Note: the PDK is modified. The flow below ran on ASAP7 with modified .lib files, in which the cells' delays, pin capacitances and power were randomly rescaled. The results are therefore not those of the original ASAP7. The other PDK files (.lef, .gds, wire RC) are unchanged.

--- src/rtl/sound_player.sv ---
// Buzzer sequencer: on a play strobe, plays a fixed note sequence for the selected sound code as a square wave.
// Optional SOUND_PWM_VOLUME_EN adds a 3-bit volume input that gates the output with a free-running PWM.
module sound_player #(
   parameter int CLK_FREQ_HZ = 25_000_000,
   parameter int NOTE_TICKS  = 2_500_000,
   parameter int GAP_TICKS   = 250_000
) (
   input  logic       clk,
   input  logic       reset,
   input  logic       play,
   input  logic [1:0] sel,
   input  logic       mute,
`ifdef SOUND_PWM_VOLUME_EN
   input  logic [2:0] volume,
`endif
   output logic       audio_out,
   output logic       busy,
   output logic       done,
   output logic [1:0] state_dbg
);

   // play is a fire-and-forget strobe: it is accepted in any cycle it is high
   // (there is no ready), and busy/done report progress of the latest request.

   localparam int HP_C6 = CLK_FREQ_HZ / (2 * 1047);
   localparam int HP_C5 = CLK_FREQ_HZ / (2 * 523);
   localparam int HP_E5 = CLK_FREQ_HZ / (2 * 659);
   localparam int HP_G5 = CLK_FREQ_HZ / (2 * 784);
   localparam int HP_G3 = CLK_FREQ_HZ / (2 * 196);
   localparam int HP_C3 = CLK_FREQ_HZ / (2 * 131);

   // 131 Hz is the lowest note, so it has the longest half-period.
   localparam int HW      = (HP_C3 > 1) ? $clog2(HP_C3 + 1) : 1;
   localparam int DUR_MAX = (NOTE_TICKS > GAP_TICKS) ? NOTE_TICKS : GAP_TICKS;
   localparam int DW      = (DUR_MAX > 1) ? $clog2(DUR_MAX + 1) : 1;

   typedef enum logic [1:0] {
      IDLE = 2'd0,
      TONE = 2'd1,
      GAP  = 2'd2
   } state_t;

   state_t          state, state_n;
   logic [1:0]      sel_q, sel_n;
   logic [1:0]      idx, idx_n;
   logic [HW-1:0]   half_cnt, half_n;
   logic [DW-1:0]   dur_cnt, dur_n;
   logic            square, square_n;
   logic            done_q, done_n;
   logic            note_end;
   int              hp;

   function automatic int note_hp(input logic [1:0] s, input logic [1:0] i);
      case (s)
         2'd0: note_hp = HP_C6;
         2'd1: begin
            case (i)
               2'd0:    note_hp = HP_C5;
               2'd1:    note_hp = HP_E5;
               default: note_hp = HP_G5;
            endcase
         end
         2'd2: note_hp = (i == 2'd0) ? HP_G3 : HP_C3;
         default: begin
            case (i)
               2'd0:    note_hp = HP_C5;
               2'd1:    note_hp = HP_E5;
               2'd2:    note_hp = HP_G5;
               default: note_hp = HP_C6;
            endcase
         end
      endcase
   endfunction

   function automatic logic [1:0] last_idx(input logic [1:0] s);
      case (s)
         2'd0:    last_idx = 2'd0;
         2'd1:    last_idx = 2'd2;
         2'd2:    last_idx = 2'd1;
         default: last_idx = 2'd3;
      endcase
   endfunction

   always_ff @(posedge clk) begin
      if (reset) begin
         state    <= IDLE;
         sel_q    <= 2'd0;
         idx      <= 2'd0;
         half_cnt <= '0;
         dur_cnt  <= '0;
         square   <= 1'b0;
         done_q   <= 1'b0;
      end else begin
         state    <= state_n;
         sel_q    <= sel_n;
         idx      <= idx_n;
         half_cnt <= half_n;
         dur_cnt  <= dur_n;
         square   <= square_n;
         done_q   <= done_n;
      end
   end

   always_comb begin
      state_n  = state;
      sel_n    = sel_q;
      idx_n    = idx;
      half_n   = half_cnt;
      dur_n    = dur_cnt;
      square_n = square;
      done_n   = 1'b0;
      note_end = 1'b0;
      hp       = note_hp(sel_q, idx);

      case (state)
         IDLE: begin
            square_n = 1'b0;
         end
         TONE: begin
            dur_n = dur_cnt + 1'b1;
            if (int'(half_cnt) == hp - 1) begin
               half_n   = '0;
               square_n = ~square;
            end else begin
               half_n = half_cnt + 1'b1;
            end
            // Leaving the note: every following note or gap starts low.
            if (int'(dur_cnt) == NOTE_TICKS - 1) begin
               dur_n    = '0;
               half_n   = '0;
               square_n = 1'b0;
               if (GAP_TICKS == 0) note_end = 1'b1;
               else                state_n  = GAP;
            end
         end
         GAP: begin
            square_n = 1'b0;
            dur_n    = dur_cnt + 1'b1;
            if (int'(dur_cnt) == GAP_TICKS - 1) begin
               dur_n    = '0;
               note_end = 1'b1;
            end
         end
         default: begin
            state_n  = IDLE;
            square_n = 1'b0;
         end
      endcase

      if (note_end) begin
         if (idx == last_idx(sel_q)) begin
            state_n = IDLE;
            done_n  = 1'b1;
         end else begin
            idx_n   = idx + 1'b1;
            state_n = TONE;
         end
      end

      // A new request overrides everything, including a final-note expiry.
      if (play) begin
         state_n  = TONE;
         sel_n    = sel;
         idx_n    = 2'd0;
         half_n   = '0;
         dur_n    = '0;
         square_n = 1'b0;
         done_n   = 1'b0;
      end
   end

`ifdef SOUND_PWM_VOLUME_EN
   logic [2:0] pwm_cnt;

   always_ff @(posedge clk) begin
      if (reset) pwm_cnt <= 3'd0;
      else       pwm_cnt <= pwm_cnt + 3'd1;
   end

   assign audio_out = square & (pwm_cnt <= volume) & ~mute;
`else
   assign audio_out = square & ~mute;
`endif

   assign busy      = (state != IDLE);
   assign done      = done_q;
   assign state_dbg = state;

endmodule

--- config.mk ---
export PLATFORM = asap7
export DESIGN_NAME = sound_player
export DESIGN_NICKNAME = d
export VERILOG_FILES = /design/src/rtl/sound_player.sv
export SDC_FILE = /design/constraint.sdc
export NUM_CORES = 1
export LEC_CHECK = 0
export ABC_CLOCK_PERIOD_IN_PS = 310
export BUFFER_PORTS_ARGS = -buffer_cell BUFx2_ASAP7_75t_R
export CORE_ASPECT_RATIO = 0.9
export CORE_MARGIN = 1
export CORE_UTILIZATION = 50
export CORNER = TC
export DETAILED_ROUTE_END_ITERATION = 8
export PLACE_DENSITY = 0.67
export SYNTH_ARGS = -nofsm -noshare
export SYNTH_HDL_FRONTEND = slang
export SYNTH_SLANG_ARGS = --single-unit
export TC_NLDM_LIB_FILES = /design/modified/asap7sc7p5t_AO_RVT_TT_nldm_211120.lib /design/modified/asap7sc7p5t_INVBUF_RVT_TT_nldm_220122.lib /design/modified/asap7sc7p5t_OA_RVT_TT_nldm_211120.lib /design/modified/asap7sc7p5t_SIMPLE_RVT_TT_nldm_211120.lib /design/modified/asap7sc7p5t_SEQ_RVT_TT_nldm_220123.lib
--- constraint.sdc ---
# times in ps, capacitances in fF
create_clock -name clk -period 310 [get_ports clk]
set_input_delay 15.5 -clock clk [delete_from_list [all_inputs] [get_ports clk]]
set_output_delay 15.5 -clock clk [all_outputs]
set_load 1 [all_outputs]
--- asap7_excerpts/config.mk ---
# Excerpt of asap7/config.mk
# The design's config.mk overrides what is set with ?=.
export DONT_USE_CELLS          = *x1p*_ASAP7* *xp*_ASAP7*
export DONT_USE_CELLS          += SDF* ICG*
export IO_PLACER_H             ?= M4
export IO_PLACER_V             ?= M5
export PLACE_DENSITY ?= 0.60
export MIN_ROUTING_LAYER       ?= M2
export MIN_CLK_ROUTING_LAYER   ?= M4
export MAX_ROUTING_LAYER       ?= M7
--- asap7_excerpts/tech.lef ---
# Excerpt of asap7/lef/asap7_tech_1x_201209.lef
LAYER M1
  TYPE ROUTING ;
  DIRECTION VERTICAL ;
  PITCH 0.036 ;
  WIDTH 0.018 ;
END M1
LAYER M2
  TYPE ROUTING ;
  DIRECTION HORIZONTAL ;
  WIDTH 0.018 ;
  PITCH 0.045 0.036 ;
END M2
LAYER M3
  TYPE ROUTING ;
  DIRECTION VERTICAL ;
  PITCH 0.036 ;
  WIDTH 0.018 ;
END M3
LAYER M4
  TYPE ROUTING ;
  DIRECTION HORIZONTAL ;
  PITCH 0.048 ;
  WIDTH 0.024 ;
END M4
LAYER M5
  TYPE ROUTING ;
  DIRECTION VERTICAL ;
  PITCH 0.048 ;
  WIDTH 0.024 ;
END M5
LAYER M6
  TYPE ROUTING ;
  DIRECTION HORIZONTAL ;
  PITCH 0.064 ;
  WIDTH 0.032 ;
END M6
LAYER M7
  TYPE ROUTING ;
  DIRECTION VERTICAL ;
  PITCH 0.064 ;
  WIDTH 0.032 ;
  TYPE ROUTING ;
  DIRECTION VERTICAL ;
END M7
# Excerpt of asap7/lef/asap7sc7p5t_28_R_1x_220121a.lef
SITE asap7sc7p5t
  CLASS CORE ;
  SIZE 0.054 BY 0.270 ;
END asap7sc7p5t
--- asap7_excerpts/setRC.tcl ---
# Excerpt of asap7/setRC.tcl
# Resistance in kohm and capacitance in fF, per um of wire. Final timing uses extracted values instead.
set_layer_rc -layer M2 -resistance 4.62311E-02 -capacitance 1.84542E-01
set_layer_rc -layer M3 -resistance 3.63251E-02 -capacitance 1.53955E-01
set_layer_rc -layer M4 -resistance 2.03083E-02 -capacitance 1.89434E-01
set_layer_rc -layer M5 -resistance 1.93005E-02 -capacitance 1.71593E-01
set_layer_rc -layer M6 -resistance 1.18619E-02 -capacitance 1.76146E-01
set_layer_rc -layer M7 -resistance 1.25311E-02 -capacitance 1.47030E-01
set_wire_rc -signal -resistance 3.23151E-02 -capacitance 1.73323E-01
set_wire_rc -clock -resistance 5.13971E-02 -capacitance 1.44549E-01
--- asap7_excerpts/modified/cells.lib ---
/* modified .lib (not the original values) */
/* An excerpt, not the whole library; the values are the modified ones that the flow read. It holds,
   for a selection of cell families, the type with the most total area after synthesis (run 1). It
   also covers part of the worst setup path after synthesis (run 1). Some of that path's arcs have
   their delay table, with only the index points near the path's slews and loads. Of an arc's
   conditions, only those that set its delay on the path are kept. Further tables are examples, with
   their first few index points only. Units and nominal conditions, the same in each file, are given
   once. Everything else is left out. */
/* /design/modified/asap7sc7p5t_AO_RVT_TT_nldm_211120.lib (modified) */
library (asap7sc7p5t_AO_RVT_TT_nldm_211120) {
  delay_model : table_lookup;
  capacitive_load_unit (1,ff);
  leakage_power_unit : "1pW";
  time_unit : "1ps";
  voltage_unit : "1V";
  nom_voltage : 0.7;
  lu_table_template (delay_template_7x7_x1) {
    variable_1 : input_net_transition;
    variable_2 : total_output_net_capacitance;
  }
  cell (AO21x1_ASAP7_75t_R) {
    area : 0.08748;
    leakage_power () {
      value : 146.813;
    }
    pin (Y) {
      direction : output;
      function : "(A1 * A2) + (B)";
    }
    pin (A1) {
      direction : input;
      capacitance : 0.66723;
    }
    pin (A2) {
      direction : input;
      capacitance : 0.684024;
    }
    pin (B) {
      direction : input;
      capacitance : 0.684884;
    }
  }
  cell (AO221x1_ASAP7_75t_R) {
    area : 0.1458;
    pin (Y) {
      direction : output;
      function : "(A1 * A2) + (B1 * B2) + (C)";
      timing () {
        related_pin : "C";
        timing_sense : positive_unate;
        timing_type : combinational;
        when : "(A1 * !A2 * B1 * !B2)";
        cell_fall (delay_template_7x7_x1) {
          index_1 ("5, 10");
          index_2 ("0.72, 1.44, 2.88");
          values ( \
            "22.8818, 25.6766, 30.3085", \
            "23.848, 26.6551, 31.2993" \
          );
        }
      }
    }
    pin (A1) {
      direction : input;
      capacitance : 0.566292;
    }
    pin (A2) {
      direction : input;
      capacitance : 0.525127;
    }
    pin (B1) {
      direction : input;
      capacitance : 0.621403;
    }
    pin (B2) {
      direction : input;
      capacitance : 0.581945;
    }
    pin (C) {
      direction : input;
      capacitance : 0.57799;
    }
  }
}
/* /design/modified/asap7sc7p5t_INVBUF_RVT_TT_nldm_220122.lib (modified) */
library (asap7sc7p5t_INVBUF_RVT_TT_nldm_211120) {
  lu_table_template (delay_template_7x7_x1) {
    variable_1 : input_net_transition;
    variable_2 : total_output_net_capacitance;
  }
  cell (BUFx2_ASAP7_75t_R) {
    area : 0.0729;
    leakage_power () {
      value : 155.526;
    }
    pin (Y) {
      direction : output;
      function : "A";
    }
    pin (A) {
      direction : input;
      capacitance : 0.577021;
    }
  }
  cell (BUFx6f_ASAP7_75t_R) {
    area : 0.1458;
    pin (Y) {
      direction : output;
      function : "A";
      timing () {
        related_pin : "A";
        timing_sense : positive_unate;
        timing_type : combinational;
        cell_fall (delay_template_7x7_x1) {
          index_1 ("10, 20, 40");
          index_2 ("5.76, 11.52");
          values ( \
            "13.1579, 15.6444", \
            "15.4961, 17.9828", \
            "19.5375, 22.1107" \
          );
        }
      }
    }
    pin (A) {
      direction : input;
      capacitance : 1.2991;
    }
  }
  cell (INVx1_ASAP7_75t_R) {
    area : 0.04374;
    leakage_power () {
      value : 54.2283;
    }
    pin (Y) {
      direction : output;
      function : "!A";
      timing () {
        related_pin : "A";
        timing_sense : negative_unate;
        timing_type : combinational;
        cell_rise (delay_template_7x7_x1) {
          index_1 ("5, 10");
          index_2 ("0.72, 1.44, 2.88");
          values ( \
            "6.83808, 9.74284, 15.4197", \
            "8.61237, 11.4997, 17.1398" \
          );
        }
      }
    }
    pin (A) {
      direction : input;
      capacitance : 0.743914;
    }
  }
}
/* /design/modified/asap7sc7p5t_OA_RVT_TT_nldm_211120.lib (modified) */
library (asap7sc7p5t_OA_RVT_TT_nldm_211120) {
  lu_table_template (delay_template_7x7_x1) {
    variable_1 : input_net_transition;
    variable_2 : total_output_net_capacitance;
  }
  cell (OA21x2_ASAP7_75t_R) {
    area : 0.10206;
    leakage_power () {
      value : 229.39;
    }
    pin (Y) {
      direction : output;
      function : "(A1 * B) + (A2 * B)";
    }
    pin (A1) {
      direction : input;
      capacitance : 0.804292;
    }
    pin (A2) {
      direction : input;
      capacitance : 0.848092;
    }
    pin (B) {
      direction : input;
      capacitance : 0.830348;
    }
  }
  cell (OA222x2_ASAP7_75t_R) {
    area : 0.17496;
    pin (Y) {
      direction : output;
      function : "(A1 * B1 * C1) + (A1 * B1 * C2) + (A1 * B2 * C1) + (A1 * B2 * C2) + (A2 * B1 * C1) + (A2 * B1 * C2) + (A2 * B2 * C1) + (A2 * B2 * C2)";
      timing () {
        related_pin : "A2";
        timing_sense : positive_unate;
        timing_type : combinational;
        when : "(!A1 * !B1 * B2 * !C1 * C2)";
        cell_fall (delay_template_7x7_x1) {
          index_1 ("10, 20");
          index_2 ("1.44, 2.88");
          values ( \
            "20.9017, 23.7086", \
            "22.6533, 25.4554" \
          );
        }
      }
    }
    pin (A1) {
      direction : input;
      capacitance : 0.854153;
    }
    pin (A2) {
      direction : input;
      capacitance : 0.790873;
    }
    pin (B1) {
      direction : input;
      capacitance : 0.789666;
    }
    pin (B2) {
      direction : input;
      capacitance : 0.723422;
    }
    pin (C1) {
      direction : input;
      capacitance : 0.795299;
    }
    pin (C2) {
      direction : input;
      capacitance : 0.747021;
    }
  }
}
/* /design/modified/asap7sc7p5t_SIMPLE_RVT_TT_nldm_211120.lib (modified) */
library (asap7sc7p5t_SIMPLE_RVT_TT_nldm_211120) {
  lu_table_template (delay_template_7x7_x1) {
    variable_1 : input_net_transition;
    variable_2 : total_output_net_capacitance;
  }
  power_lut_template (power_template_7x7_x1) {
    variable_1 : input_transition_time;
    variable_2 : total_output_net_capacitance;
  }
  cell (AND3x1_ASAP7_75t_R) {
    area : 0.08748;
    leakage_power () {
      value : 106.806;
    }
    pin (Y) {
      direction : output;
      function : "(A * B * C)";
      internal_power () {
        related_pin : "C";
        rise_power (power_template_7x7_x1) {
          index_1 ("5, 10, 20");
          index_2 ("0.72, 1.44");
          values ( \
            "0.142302, 0.148509", \
            "0.137622, 0.143545", \
            "0.130724, 0.136097" \
          );
        }
      }
    }
    pin (A) {
      direction : input;
      capacitance : 0.908223;
    }
    pin (B) {
      direction : input;
      capacitance : 0.851643;
    }
    pin (C) {
      direction : input;
      capacitance : 0.850527;
    }
  }
  cell (AND5x1_ASAP7_75t_R) {
    area : 0.11664;
    pin (Y) {
      direction : output;
      function : "(A * B * C * D * E)";
      timing () {
        related_pin : "D";
        timing_sense : positive_unate;
        timing_type : combinational;
        cell_fall (delay_template_7x7_x1) {
          index_1 ("5, 10");
          index_2 ("5.76, 11.52");
          values ( \
            "21.6635, 32.2211", \
            "22.6179, 33.1728" \
          );
        }
      }
    }
    pin (A) {
      direction : input;
      capacitance : 0.793799;
    }
    pin (B) {
      direction : input;
      capacitance : 0.720199;
    }
    pin (C) {
      direction : input;
      capacitance : 0.71877;
    }
    pin (D) {
      direction : input;
      capacitance : 0.720986;
    }
    pin (E) {
      direction : input;
      capacitance : 0.777737;
    }
  }
  cell (NAND2x1_ASAP7_75t_R) {
    area : 0.08748;
    leakage_power () {
      value : 94.8849;
    }
    pin (Y) {
      direction : output;
      function : "(!A) + (!B)";
      timing () {
        related_pin : "A";
        timing_sense : negative_unate;
        timing_type : combinational;
        cell_rise (delay_template_7x7_x1) {
          index_1 ("5, 10, 20");
          index_2 ("0.72, 1.44, 2.88");
          values ( \
            "5.29232, 6.80406, 9.75263", \
            "6.16717, 7.72854, 10.6673", \
            "8.03286, 9.5648, 12.5399" \
          );
        }
      }
    }
    pin (A) {
      direction : input;
      capacitance : 1.51498;
    }
    pin (B) {
      direction : input;
      capacitance : 1.51521;
    }
  }
  cell (NOR2x1_ASAP7_75t_R) {
    area : 0.08748;
    leakage_power () {
      value : 100.937;
    }
    pin (Y) {
      direction : output;
      function : "(!A * !B)";
      timing () {
        related_pin : "A";
        timing_sense : negative_unate;
        timing_type : combinational;
        cell_rise (delay_template_7x7_x1) {
          index_1 ("5, 10");
          index_2 ("0.72, 1.44, 2.88");
          values ( \
            "8.16661, 10.6354, 15.4988", \
            "9.48967, 11.9779, 16.8667" \
          );
        }
      }
    }
    pin (A) {
      direction : input;
      capacitance : 1.19162;
    }
    pin (B) {
      direction : input;
      capacitance : 1.21044;
    }
  }
  cell (OR3x1_ASAP7_75t_R) {
    area : 0.08748;
    leakage_power () {
      value : 100.762;
    }
    pin (Y) {
      direction : output;
      function : "(A) + (B) + (C)";
      internal_power () {
        related_pin : "C";
        rise_power (power_template_7x7_x1) {
          index_1 ("5, 10");
          index_2 ("0.72, 1.44");
          values ( \
            "0.0908025, 0.0946016", \
            "0.0874546, 0.0911831" \
          );
        }
      }
    }
    pin (A) {
      direction : input;
      capacitance : 0.692066;
    }
    pin (B) {
      direction : input;
      capacitance : 0.647083;
    }
    pin (C) {
      direction : input;
      capacitance : 0.647417;
    }
  }
  cell (OR5x1_ASAP7_75t_R) {
    area : 0.11664;
    pin (Y) {
      direction : output;
      function : "(A) + (B) + (C) + (D) + (E)";
      timing () {
        related_pin : "A";
        timing_sense : positive_unate;
        timing_type : combinational;
        cell_fall (delay_template_7x7_x1) {
          index_1 ("5, 10, 20");
          index_2 ("0.72, 1.44");
          values ( \
            "21.3481, 23.9847", \
            "21.8052, 24.4365", \
            "23.0064, 25.6415" \
          );
        }
      }
    }
    pin (A) {
      direction : input;
      capacitance : 0.604493;
    }
    pin (B) {
      direction : input;
      capacitance : 0.54951;
    }
    pin (C) {
      direction : input;
      capacitance : 0.547567;
    }
    pin (D) {
      direction : input;
      capacitance : 0.548304;
    }
    pin (E) {
      direction : input;
      capacitance : 0.591954;
    }
  }
  cell (XOR2x2_ASAP7_75t_R) {
    area : 0.16038;
    leakage_power () {
      value : 308.691;
    }
    pin (Y) {
      direction : output;
      function : "(A * !B) + (!A * B)";
      timing () {
        related_pin : "A";
        timing_sense : positive_unate;
        timing_type : combinational;
        when : "!B";
        cell_rise (delay_template_7x7_x1) {
          index_1 ("5, 10, 20");
          index_2 ("1.44, 2.88");
          values ( \
            "11.6466, 13.6219", \
            "12.2566, 14.2304", \
            "13.3875, 15.3521" \
          );
        }
      }
    }
    pin (A) {
      direction : input;
      capacitance : 1.18788;
    }
    pin (B) {
      direction : input;
      capacitance : 1.25392;
    }
  }
}
/* /design/modified/asap7sc7p5t_SEQ_RVT_TT_nldm_220123.lib (modified) */
library (asap7sc7p5t_SEQ_RVT_TT_nldm_220123) {
  lu_table_template (delay_template_7x7) {
    variable_1 : input_net_transition;
    variable_2 : total_output_net_capacitance;
  }
  power_lut_template (passive_power_template_7x1) {
    variable_1 : input_transition_time;
  }
  cell (DFFHQNx1_ASAP7_75t_R) {
    area : 0.2916;
    leakage_power () {
      value : 213.655;
    }
    pin (QN) {
      direction : output;
      function : "IQN";
      timing () {
        related_pin : "CLK";
        timing_sense : non_unate;
        timing_type : rising_edge;
        cell_rise (delay_template_7x7) {
          index_1 ("5, 10");
          index_2 ("1.44, 2.88, 5.76");
          values ( \
            "31.5727, 36.4139, 44.5315", \
            "32.6287, 37.471, 45.5875" \
          );
        }
      }
    }
    pin (CLK) {
      direction : input;
      capacitance : 0.716851;
      internal_power () {
        when : "(!D * !QN)";
        fall_power (passive_power_template_7x1) {
          index_1 ("5, 10, 20");
          values ( \
            "0.4935, 0.490548, 0.485475" \
          );
        }
      }
    }
    pin (D) {
      direction : input;
      capacitance : 0.843821;
    }
    ff (IQN,IQNN) {
      clocked_on : "CLK";
      next_state : "!D";
    }
  }
}
(results with the modified .lib)
=== Word level (Yosys, flattened, before mapping) ===
Index checks and enable logic that the tools add are counted.

* Flip-flop bits (word level): 47
* Bits in writable memories: 0
* Bits in latches: 0
* Output and inout bits: 5
* Memories: 0
* ROM bits: 0
* Word-level logic and storage cells: 63
* Bits of input ports: 6

* Equal/unequal tests: 14
* Multiplexer cells: 19
* Bitwise operators: 6
* Reductions and logical operators: 12
* Div/mod/pow operators: 0
* Order comparisons: 0
* Multipliers: 0
* Add/subtract/negate cells: 4
* Shifts and indexed selects: 0

{| class="wikitable"
|+ Operators with widths
! kind !! count
|-
| 17-bit two-way mux || 3
|-
| 17-bit case mux with 3 select lines || 1
|-
| 15-bit case mux with 3 select lines || 1
|-
| 22-bit two-way mux || 2
|-
| 22-bit case mux with 2 select lines || 1
|-
| 18-bit by 32-bit equality test with 1-bit output || 1
|-
| 32-bit by 2-bit subtractor with 32-bit output (second input constant) || 1
|-
| 15-bit case mux with 2 select lines || 1
|-
| 22-bit by 1-bit adder with 22-bit output (second input constant) || 1
|-
| 22-bit by 19-bit equality test with 1-bit output (second input constant) || 1
|-
| 22-bit equality test (second input constant) || 1
|-
| 17-bit by 1-bit adder with 17-bit output (second input constant) || 1
|-
| 2-bit by 1-bit equality test with 1-bit output (second input constant) || 3
|-
| 2-bit equality test (second input constant) || 3
|-
| 2-bit zero test || 3
|-
| 2-bit two-way mux || 3
|-
| 2-bit case mux with 3 select lines || 1
|-
| 2-bit AND reduction || 3
|-
| 1-bit two-way mux || 5
|-
| 1-bit NOT || 5
|-
| 4-bit != test (second input constant) || 1
|-
| 2-bit case mux with 2 select lines || 1
|-
| 2-bit nonzero test || 2
|-
| 2-bit OR reduction || 2
|-
| other kinds (8) || 8
|}

=== Longest topological paths before layout ===
Gate-level depths: netlist (run 1).

* Word-level depth: 8
* Mapped depth: 10
* Mapped depth without buffers: 8

=== Worst setup path after synthesis (run 1) ===
Ideal clock, no wire load.

* Path kind: reg-to-reg
* Start point: register sel_q[0]
* End point: register half_cnt[15]
* Path slack: 77.8 ps
* Data required time: 306.3 ps
* Buffers on the path: 2
* Arrival: 228.5 ps
* Clock period less this slack: 232.2 ps
* Cell stages (with the launch flop): 11
* Library setup time: 3.7 ps
* Path through: DFFHQNx1 BUFx12f AND4x1 AOI21x1 OA222x2 AO221x1 OR4x1 OR5x1 BUFx6f AND5x1 AO221x2

* Cells in the longest elaborated chain, start to end: 6
* Elaborated cells on any way between the ends: 8
* Those cells by class: add/sub: 1; eq/ne: 3; mux: 3; reduce/logical: 1

{| class="wikitable"
|+ RTL lines
! what !! line !! RTL
|-
| start: declaration || 44 || <nowiki>logic [1:0] sel_q, sel_n;</nowiki>
|-
| start signal: assignment || 95 || <nowiki>sel_q <= sel_n;</nowiki>
|-
| 2-bit equality test, or another cell as far along || 54 || <nowiki>case (s)</nowiki>
|-
| 17-bit case mux with 3 select lines * || 54 ||
|-
| 32-bit by 2-bit subtractor with 32-bit output * || 121 || <nowiki>if (int'(half_cnt) == hp - 1) begin</nowiki>
|-
| 18-bit by 32-bit equality test with 1-bit output * || 121 ||
|-
| 17-bit two-way mux * || 121 ||
|-
| 17-bit two-way mux * || 128 || <nowiki>if (int'(dur_cnt) == NOTE_TICKS - 1) begin</nowiki>
|-
| end signal: assignment || 97 || <nowiki>half_cnt <= half_n;</nowiki>
|-
| end: declaration || 46 || <nowiki>logic [HW-1:0] half_cnt, half_n;</nowiki>
|}

Mark *: on every way between the ends. The rest lies on a longest branch, timed or not.
A chain may end at the register's enable or synchronous reset.

=== Worst setup path in the final report (run 1) ===
* Start point: register idx[0]
* End point: register half_cnt[15]

* Cells in the longest elaborated chain, start to end: 7
* Elaborated cells on any way between the ends: 11
* Those cells by class: add/sub: 1; eq/ne: 3; mux: 6; reduce/logical: 1

{| class="wikitable"
|+ RTL lines
! what !! line !! RTL
|-
| start: declaration || 45 || <nowiki>logic [1:0] idx, idx_n;</nowiki>
|-
| start signal: assignment || 96 || <nowiki>idx <= idx_n;</nowiki>
|-
| 2-bit equality test, or another cell as far along || 65 || <nowiki>case (i)</nowiki>
|-
| 15-bit case mux with 3 select lines, or another cell as far along || 65 ||
|-
| 17-bit case mux with 3 select lines * || 54 ||
|-
| 32-bit by 2-bit subtractor with 32-bit output * || 121 ||
|-
| 18-bit by 32-bit equality test with 1-bit output * || 121 ||
|-
| 17-bit two-way mux * || 121 ||
|-
| 17-bit two-way mux * || 128 ||
|}

Marks and branches as above.

=== Use of the excerpt's cells after synthesis (run 1) ===
{| class="wikitable"
|+ Instances and area
! library cell !! count !! area (µm²)
|-
| DFFHQNx1 || 47 || 13.705
|-
| OR3x1 || 35 || 3.062
|-
| AND3x1 || 29 || 2.537
|-
| NAND2x1 || 24 || 2.100
|-
| AO21x1 || 23 || 2.012
|-
| INVx1 || 37 || 1.618
|-
| BUFx2 || 21 || 1.531
|-
| XOR2x2 || 9 || 1.443
|-
| AND5x1 || 10 || 1.166
|-
| NOR2x1 || 13 || 1.137
|-
| OA21x2 || 11 || 1.123
|-
| AO221x1 || 3 || 0.437
|-
| OA222x2 || 2 || 0.350
|-
| OR5x1 || 3 || 0.350
|-
| BUFx6f || 2 || 0.292
|-
| types not in the excerpt (19) || 101 || 11.241
|-
| total || 370 || 44.104
|}

=== Slew, load and delay along the worst setup path after synthesis (run 1) ===
Ideal clock, no wire load.

* Path kind: reg-to-reg
* Clock arrival at the launching flip-flop: 0.0 ps

{| class="wikitable"
|+ Arcs
! library cell !! timing arc !! edge in and out !! input slew (ps) !! fanout !! output load (fF) !! arc delay (ps)
|-
| DFFHQNx1 || CLK to QN || rise to rise || 0.0 || 4 || 5.23 || 42.0
|-
| BUFx12f || A to Y || rise to rise || 34.4 || 10 || 10.52 || 17.1
|-
| AND4x1 || C to Y || rise to rise || 9.2 || 1 || 1.36 || 18.9
|-
| AOI21x1 || B to Y || rise to fall || 11.3 || 1 || 0.79 || 6.9
|-
| OA222x2 || A2 to Y || fall to fall || 10.7 || 1 || 0.58 || 19.3
|-
| AO221x1 || C to Y || fall to fall || 7.5 || 1 || 0.65 || 23.1
|-
| OR4x1 || B to Y || fall to fall || 9.1 || 2 || 1.88 || 23.9
|-
| OR5x1 || A to Y || fall to fall || 12.8 || 1 || 1.30 || 24.3
|-
| BUFx6f || A to Y || fall to fall || 11.9 || 8 || 6.18 || 13.8
|-
| AND5x1 || D to Y || fall to fall || 7.7 || 1 || 0.58 || 12.7
|-
| AO221x2 || C to Y || fall to fall || 4.7 || 1 || 0.84 || 26.6
|}

* Arrival: 228.5 ps
* Data required time: 306.3 ps
* Path slack: 77.8 ps

(results with the modified .lib)
==> results of run 1 <==
[cell families (layout without fill, tap and decap cells)]
group	Yosys count	after routing	share of synthesized area [%]
AO/OA/AOI/OAI	60	60	15.0
XOR/XNOR	17	17	6.18
buffers and inverters	69	66	9.98
flip-flops	47	47	31.1
AND/OR/NAND/NOR	177	177	37.8
[timing repair]
item | in CTS | in global routing
hold buffers | 1 | 1
setup endpoints to repair | 0 | 0
endpoints found under the hold margin | 1 | 1
[sequential cells by signal (all words and copies together), names as in the netlist]
| register | cells |
|---|---|
| half_cnt | 17 |
| idx | 2 |
| done | 1 |
| state_dbg | 2 |
| dur_cnt | 22 |
| sel_q | 2 |
| square | 1 |
[power by group through the flow]
stage	logic (mW)	registers [mW]	clock network (mW)
floorplan	0.0405	0.163	0
global placement	0.0424	0.164	0
detailed placement	0.0426	0.164	0
CTS	0.0430	0.157	0.113
global route	0.0450	0.157	0.118
finish	0.0433	0.157	0.110
[tightest hold or removal path: cells and delay by family]
| kind | cells | cell delay [ps] |
|---|---|---|
| AO/OA/AOI/OAI | 1 | 23 |
| AND/OR/NAND/NOR | 1 | 4 |
| buffers and inverters | 2 | 18 |
[metrics by stage]
stage / area (µm²) / total power, mW / util [%] / std cells / setup slack, ps
detailed placement: 44.6 / 0.206 / 52.6 / 421 / 51.0
floorplan: 44.1 / 0.203 / - / 370 / 77.8
CTS: 45.3 / 0.312 / 53.3 / 430 / 46.9
global placement: 44.6 / 0.206 / 52.6 / 421 / 53.9
finish: 45.4 / 0.310 / 53.4 / 431 / 45.0
global route: 45.4 / 0.319 / 53.4 / 431 / 36.5
[layer usage]
layer	GRT usage (%)	vias up	wire length [µm]
M1	-	1275	-
M6	0	0	0
M5	1.20	0	9
M2	20.4	1708	360
M7	0	-	0
M3	13.3	163	349
M4	1.99	12	67
[worst max-delay path by stage]
stage | from | slack, ps | end
after floorplan | sel_q[0] | 78 | half_cnt[15]
after detailed placement | idx[0] | 51 | half_cnt[11]
after global placement | idx[0] | 54 | half_cnt[15]
after CTS | idx[0] | 47 | half_cnt[11]
after global routing | idx[0] | 36 | half_cnt[11]
final | idx[0] | 45 | half_cnt[15]
[cell usage in the layout, fill, tap and decap left out, types with 4 or more instances in the layout]
cell type,netlist,layout
AND2x2,20,20
OAI21x1,6,6
XOR2x2,9,9
OR3x1,35,35
DFFHQNx1,47,47
AND4x1,12,12
NAND2x1,24,24
BUFx2,21,17
AO21x1,23,23
NOR2x1,13,13
XNOR2x2,8,8
AND3x1,29,29
INVx1,37,37
BUFx3,4,7
OA21x2,11,11
AND5x1,10,10
OA211x2,4,4
AOI21x1,5,5
OR4x1,12,12
OR2x2,12,12
[area by class of cell]
type	count	area share [%]
Timing Repair Buffer	19	3.28
Sequential cell	47	30.2
Inverter	39	3.82
Clock inverter	3	0.482
Clock buffer	5	0.803
Tap cell	64	4.11
Multi-Input combinational cell	254	57.3
==> run metrics, run 1 <==
post-synth top area share 31.1%; fill count 460; Slew Viols, Final 0; CP bufs+invs 2; combinational cell fraction of total power 14.0%; register area 13.7 µm²; Yosys reg bits 47; post-synthesis instance area 44.1 µm²; worst path required time 350 ps; drt drc 0; Hold Path Sink sel_q[1]; H-tree depth 2; Worst Path Arrival 305 ps; routed via count 3158; 1st-iter DRT viols 114; startpoint class of the critical path flop; Final Hold Vio Count 0; Top FF cell, synth DFFHQNx1; vias per cell 7.33; Hold Path Depth 4; HP Class primary input to flop; Lkg Pwr 44.3 nW; Critical Path End Type flop; # IOs 11; layout cell share with drive strength beyond 1 27.5%; Slowest cell on crit path DFFHQNx1; placed wire-length estimate 586 µm; Sequential Power Share 50.6%; Post-Syn Area per Cell 0.119 µm²; row cnt 32; top post-synthesis cells by count DFFHQNx1, INVx1, OR3x1; TritonCTS Sinks 47; CTS Buf Count 5; layout net count 372; postcts setup bufs 0; Synth cell types 34; Port Buffers 10; worst-margin pin slew 122 ps; Pint 0.203 mW; Max Freq 3770 MHz; Yosys warning count 1; fin crit share 85.5%; setup TNS 0 ps; register area share after synthesis 31.1%; max cap viols 0; grt ovf 0; Ant. Diodes 0; Die Ht 10.9 µm; Starting Density 51.9%; Clock Tree Buf Depth 2; clock-pin slew on the worst setup and hold paths 42 ps; cell repeated most along the worst path OR3x1; worst stage delay on the critical path 68 ps; worst reg2reg setup slack 45 ps; R2R Path End half_cnt[15]; Reg-to-Reg Start idx[0]; worst path cell trace BUFx3 > OR3x1 > INVx1 > AOI21x1 > XNOR2x2 > OR3x1 > OR5x1 > AND5x1 > AO221x2; hold path startpoint sel[1]; GP Congestion 0.611; largest net degree at the start of global routing 16; PwrDens 6830 nW/µm²; DR WL/cell 1.83 µm; core area 84.9 µm²; Clock Skew 6.90 ps; critical path's top delay family simple AND/OR/NAND/NOR gates; Pre-antenna DRT Iters 4; Crit Path Category flop to flop; top cells by area, synth DFFHQNx1, OR3x1, AND3x1; Post-Syn Instances 370; Area growth syn-to-layout 2.87%; crit path max fanout 11; final WL 787 µm; hold slack 5.90 ps; DIE WIDTH 11.9 µm; most frequent cell after synthesis DFFHQNx1; status complete, no violations; GRT Util Overall 7.53%; Clk pwr share 35.5%; switching share of power 34.5%; Root Buffer BUFx2; CTS tree done; unrepaired setup endpoints after global routing false; insertion delay to the later sink of the worst-skew pair 43 ps; post-cts gate resize count 0; Async S/R FF share, synth 0%; Die ar. 130 µm²; final setup fails 0; Reg2Reg Depth 9; Final ANT Viol Nets 0; Net Count, Synth 376; P_sw 0.107 mW; max_slew headroom 62.0%; Multi-input gate area 26.0 µm²; first-pass GRT wire length 1.29 mm; Tmin final 265 ps; cell depth of the worst setup path 9; area leader, netlist DFFHQNx1; vias in the first global route 2815; peak supply drop 2540 µV
(Power assumes the default switching activity.)
==> run 2: changes to the inputs <==
==> constraint.sdc (replaced) <==
# times in ps, capacitances in fF
create_clock -name clk -period 310 [get_ports clk]
set_input_delay 62 -clock clk [delete_from_list [all_inputs] [get_ports clk]]
set_output_delay 62 -clock clk [all_outputs]
set_load 1 [all_outputs]
(results with the modified .lib)
==> run metrics, run 2 (synthesis results as in run 1) <==
status complete, no violations (unchanged); final WL 792 µm (was 787 µm); core area 84.9 µm² (unchanged); H-tree depth 2 (unchanged); grt ovf 0 (unchanged); worst path cell trace INVx1 > AO21x1 > AND4x1 > NOR3x1 > OR3x1 > OR5x1 > AND5x1 > AO221x2 (was BUFx3 > OR3x1 > INVx1 > AOI21x1 > XNOR2x2 > OR3x1 > OR5x1 > AND5x1 > AO221x2); worst stage delay on the critical path 64 ps (was 68 ps); layout net count 369 (was 372); HP Class flop to flop (was primary input to flop); Routed M4 length 65 µm (was 67 µm); placed wire-length estimate 589 µm (was 586 µm); 1st-iter DRT viols 106 (was 114); Slowest cell on crit path DFFHQNx1 (unchanged); Max Freq 3710 MHz (was 3770 MHz); Die ar. 130 µm² (unchanged); routed via count 3199 (was 3158); DR WL/cell 1.85 µm (was 1.83 µm); max cap viols 0 (unchanged); Starting Density 51.9% (unchanged); CTS Buf Count 5 (unchanged); hold path startpoint dur_cnt[3] (was sel[1]); Clock Tree Buf Depth 2 (unchanged); commonest cells after routing, fill and taps aside DFFHQNx1, INVx1, OR3x1 (unchanged); Crit Path Category flop to flop (unchanged); Max Used Layer M5 (unchanged); Largest regs dur_cnt (22), half_cnt (17) (unchanged); crit path max fanout 10 (was 11); TritonCTS Sinks 47 (unchanged); overall power consumption 0.310 mW (about the same); worst path required time 349 ps (was 350 ps); vias per cell 7.47 (was 7.33); Hold Path Depth 2 (was 4); peak supply drop 2900 µV (was 2540 µV); Design Area, Final 45.1 µm² (was 45.4 µm²); clock-pin slew on the worst setup and hold paths 41 ps (was 42 ps); PwrDens 6870 nW/µm² (was 6830 nW/µm²); final setup fails 0 (unchanged); largest register by flop count dur_cnt (unchanged); fin crit share 87.0% (was 85.5%); Worst Path Arrival 309 ps (was 305 ps); Hold Path Sink dur_cnt[3] (was sel_q[1]); Final Hold Vio Count 0 (unchanged); GRT Util Overall 7.60% (was 7.53%); Tmin final 270 ps (was 265 ps); layout cell share with drive strength beyond 1 26.6% (was 27.5%); Pre-antenna DRT Iters 4 (unchanged); post-cts gate resize count 0 (unchanged); vias in the first global route 2815 (unchanged); CTS tree done (unchanged); Placed Area 44.6 µm² (about the same); unrepaired setup endpoints after global routing false (unchanged); Reg-to-Reg Start idx[1] (was idx[0]); Area growth syn-to-layout 2.35% (was 2.87%); R2R Path End half_cnt[11] (was half_cnt[15]); Die Ht 10.9 µm (unchanged); insertion delay to the later sink of the worst-skew pair 42 ps (was 43 ps); max FFs per register 22 (unchanged); Root Buffer BUFx2 (unchanged); M2 wire length 353 µm (was 360 µm); Lkg Pwr 43.9 nW (was 44.3 nW); setup TNS 0 ps (unchanged); Clock Skew 6.21 ps (was 6.90 ps); first-pass GRT wire length 1.29 mm (about the same); DIE WIDTH 11.9 µm (unchanged); drt drc 0 (unchanged); worst-margin pin slew 119 ps (was 122 ps); Port Buffers 10 (unchanged); Finished Core Util 53.2% (was 53.4%); Critical Path End Type flop (unchanged); Ant. Diodes 0 (unchanged); postcts setup bufs 0 (unchanged); # IOs 11 (unchanged); hold slack 37.8 ps (was 5.90 ps); Final ANT Viol Nets 0 (unchanged); Reg2Reg Depth 8 (was 9); critical path's top delay family simple AND/OR/NAND/NOR gates (unchanged); max_slew headroom 62.7% (was 62.0%); M3 Routed Length 361 µm (was 349 µm); worst reg2reg setup slack 40 ps (was 45 ps); GP Congestion 0.584 (was 0.611); row cnt 32 (unchanged); most common cell after layout, fill and taps aside DFFHQNx1 (unchanged); CP bufs+invs 1 (was 2); CTS Hold Bufs 0 (was 1); largest net degree at the start of global routing 28 (was 16); Slew Viols, Final 0 (unchanged); startpoint class of the critical path flop (unchanged)
[run 2: changes by cell type in the layout (fill, tap and decap cells not counted)]
cell / before / now
INVx4: 1 / 2
INVx2: 3 / 2
BUFx2: 17 / 15
BUFx3: 7 / 6
INVx1: 37 / 38
INVx3: 1 / 0
[run 2: layout make-up]
cell class / count / area, µm²
repair buffers: 16 / 1.25
clock buffers: 5 / 0.365
fillers: 454 / 39.8
well taps: 64 / 1.87
flip-flops and latches: 47 / 13.7
inverters: 39 / 1.74
clock inverters: 3 / 0.219
multi-input cells: 254 / 26.0
[run 2: power by group]
group | total (mW) | internal [mW] | switching, mW | leakage, nW
combinational | 0.0423 | 0.0192 | 0.0231 | 33.7
clock | 0.111 | 0.0295 | 0.0813 | 0.633
sequential | 0.157 | 0.154 | 0.00311 | 9.59
[run 2: worst min-delay path: stages (launching register included)]
cell	delay (ps)
DFFHQNx1	38
NAND2x1	5
AND3x1	8
[run 2: how the worst max path moves through the flow]
stage                     startpoint            to  depth (start not counted)
after detailed placement      idx[1]  half_cnt[11]                          8
after CTS                     idx[1]  half_cnt[15]                          8
final                         idx[1]  half_cnt[11]                          8
after floorplan             sel_q[0]  half_cnt[15]                         10
after global placement        idx[1]  half_cnt[11]                          8
after global routing          idx[1]  half_cnt[15]                          8
[run 2: through the flow]
stage	setup WS, ps	instances
after global placement	53.7	420
after global routing	34.7	428
after CTS	43.2	428
after detailed placement	49.3	420
after floorplan	77.8	370
final	40.3	428
[run 2: routing by layer]
metal / track usage [%] / up-vias
M1: - / 1269
M2: 20.6 / 1743
M3: 13.4 / 176
M4: 1.68 / 11
M5: 1.61 / 0
M6: 0 / 0
M7: 0 / -
==> run 3: changes to the inputs <==
==> constraint.sdc (replaced) <==
# times in ps, capacitances in fF
create_clock -name clk -period 310 [get_ports clk]
set_input_delay 0 -clock clk [delete_from_list [all_inputs] [get_ports clk]]
set_output_delay 0 -clock clk [all_outputs]
set_load 1 [all_outputs]
(results with the modified .lib)
==> run metrics, run 3 (synthesis results as in run 1) <==
commonest cells after routing, fill and taps aside DFFHQNx1, INVx1, OR3x1 (unchanged); placed wire-length estimate 586 µm (was 589 µm); Clk pwr share 35.3% (was 35.7%); fin crit share 85.2% (was 87.0%); final setup fails 0 (unchanged); CP startpoint idx[0] (was idx[1]); GP Congestion 0.611 (was 0.584); M3 Routed Length 359 µm (was 361 µm); worst path required time 350 ps (was 349 ps); DR WL/cell 1.81 µm (was 1.85 µm); Port Buffers 10 (unchanged); crit path max fanout 11 (was 10); max_slew headroom 61.9% (was 62.7%); insertion delay to the later sink of the worst-skew pair 42 ps (about the same); Starting Density 51.9% (unchanged); Tmin final 264 ps (was 270 ps); Max Freq 3780 MHz (was 3710 MHz); 1st-iter DRT viols 101 (was 106); first-pass GRT wire length 1.30 mm (was 1.29 mm); Crit Path Category flop to flop (unchanged); vias per cell 7.31 (was 7.47); Final Hold Vio Count 0 (unchanged); placed insts 421 (was 420); P_sw 0.107 mW (was 0.108 mW); combinational cell fraction of total power 14.5% (was 13.7%); Clock Tree Buf Depth 2 (unchanged); switching share of power 34.4% (was 34.7%); row cnt 32 (unchanged); largest net degree at the start of global routing 16 (was 28); M2 wire length 355 µm (was 353 µm); Worst Path Arrival 304 ps (was 309 ps); CTS tree done (unchanged); routed via count 3193 (was 3199); Sequential Power Share 50.2% (was 50.6%); TritonCTS Sinks 47 (unchanged); clock-pin slew on the worst setup and hold paths 40 ps (was 41 ps); worst-margin pin slew 122 ps (was 119 ps); overall power consumption 0.312 mW (was 0.310 mW); layout cell share with drive strength beyond 1 28.7% (was 26.6%); Routed M4 length 65 µm (unchanged); Clock Skew 6.30 ps (was 6.21 ps); Slew Viols, Final 0 (unchanged); unrepaired setup endpoints after global routing false (unchanged); hold slack 2.42 ps (was 37.8 ps); final WL 789 µm (was 792 µm); postcts setup bufs 0 (unchanged); DIE WIDTH 11.9 µm (unchanged); vias in the first global route 2873 (was 2815); Pint 0.205 mW (was 0.203 mW); CTS Buf Count 5 (unchanged); max FFs per register 22 (unchanged); layout net count 378 (was 369); Die Ht 10.9 µm (unchanged); peak supply drop 2550 µV (was 2900 µV); H-tree depth 2 (unchanged); largest register by flop count dur_cnt (unchanged); max cap viols 0 (unchanged); HP Class primary input to flop (was flop to flop); startpoint class of the critical path flop (unchanged); most common cell after layout, fill and taps aside DFFHQNx1 (unchanged); Largest regs dur_cnt (22), half_cnt (17) (unchanged); Area growth syn-to-layout 3.87% (was 2.35%); grt ovf 0 (unchanged); setup TNS 0 ps (unchanged); Ant. Diodes 0 (unchanged); Critical Path End Type flop (unchanged); Reg-to-Reg Start idx[0] (was idx[1]); status complete, no violations (unchanged); drt drc 0 (unchanged); Die ar. 130 µm² (unchanged); GRT Util Overall 7.61% (was 7.60%); Lkg Pwr 44.8 nW (was 43.9 nW); Pre-antenna DRT Iters 4 (unchanged); # IOs 11 (unchanged); PwrDens 6810 nW/µm² (was 6870 nW/µm²); post-route insts no fill 437 (was 428); hold path startpoint sel[1] (was dur_cnt[3]); core area 84.9 µm² (unchanged); Root Buffer BUFx2 (unchanged); Final ANT Viol Nets 0 (unchanged)
==> run 3: power groups by stage <==
stage,Combinational [mW],Clock [mW],Sequential (mW)
4_1_cts,0.0451,0.113,0.157
2_1_floorplan,0.0405,0,0.163
3_5_place_dp,0.0426,0,0.164
3_3_place_gp,0.0424,0,0.164
6_report,0.0452,0.110,0.157
5_1_grt,0.0470,0.118,0.157
==> run 3: final timing paths <==
check	slack, ps	to	depth (start not counted)
worst max-delay path	46	half_cnt[15]	9
worst min-delay path	2	sel_q[1]	5
worst max register to register	46	half_cnt[15]	9
worst min register to register	38	dur_cnt[3]	2
==> run 3: repair_timing <==
action,4_1_cts,5_1_grt
hold buffers,8,0
resized for setup,0,0
endpoints found under the setup margin,0,0
endpoints found under the hold margin,3,0
==> run 3: critical path, cell delays in order (launching register included) <==
cell and delay [ps]:
DFFHQNx1 69, BUFx3 27, OR3x1 15, INVx1 13, AOI21x1 12, XNOR2x2 19, OR3x1 16, OR5x1 43
AND5x1 19, AO221x2 27
==> run 3: stage by stage <==
stage	area (µm²)	worst slack [ps]	util [%]
floorplan	44.1	77.8	-
global placement	44.6	53.9	52.6
detailed placement	44.6	51.0	52.6
CTS	45.8	46.9	53.9
global route	45.8	36.5	53.9
finish	45.8	45.8	53.9
==> run 3: layout make-up <==
| class | count | area (µm²) |
|---|---|---|
| clock inverter | 3 | 0.219 |
| inverter | 39 | 1.74 |
| multi-input combinational | 254 | 26.0 |
| clock buffer | 5 | 0.365 |
| tap | 64 | 1.87 |
| fill | 463 | 39.1 |
| timing repair buffer | 25 | 1.92 |
| sequential | 47 | 13.7 |
==> run 3: per-layer routing <==
layer / up-vias / part of all wire [%] / track usage (%)
M1: 1287 / - / -
M4: 12 / 8.2 / 1.96
M5: 0 / 1.1 / 1.20
M6: 0 / 0 / 0
M7: - / 0 / 0
M2: 1735 / 45 / 20.3
M3: 159 / 46 / 13.7
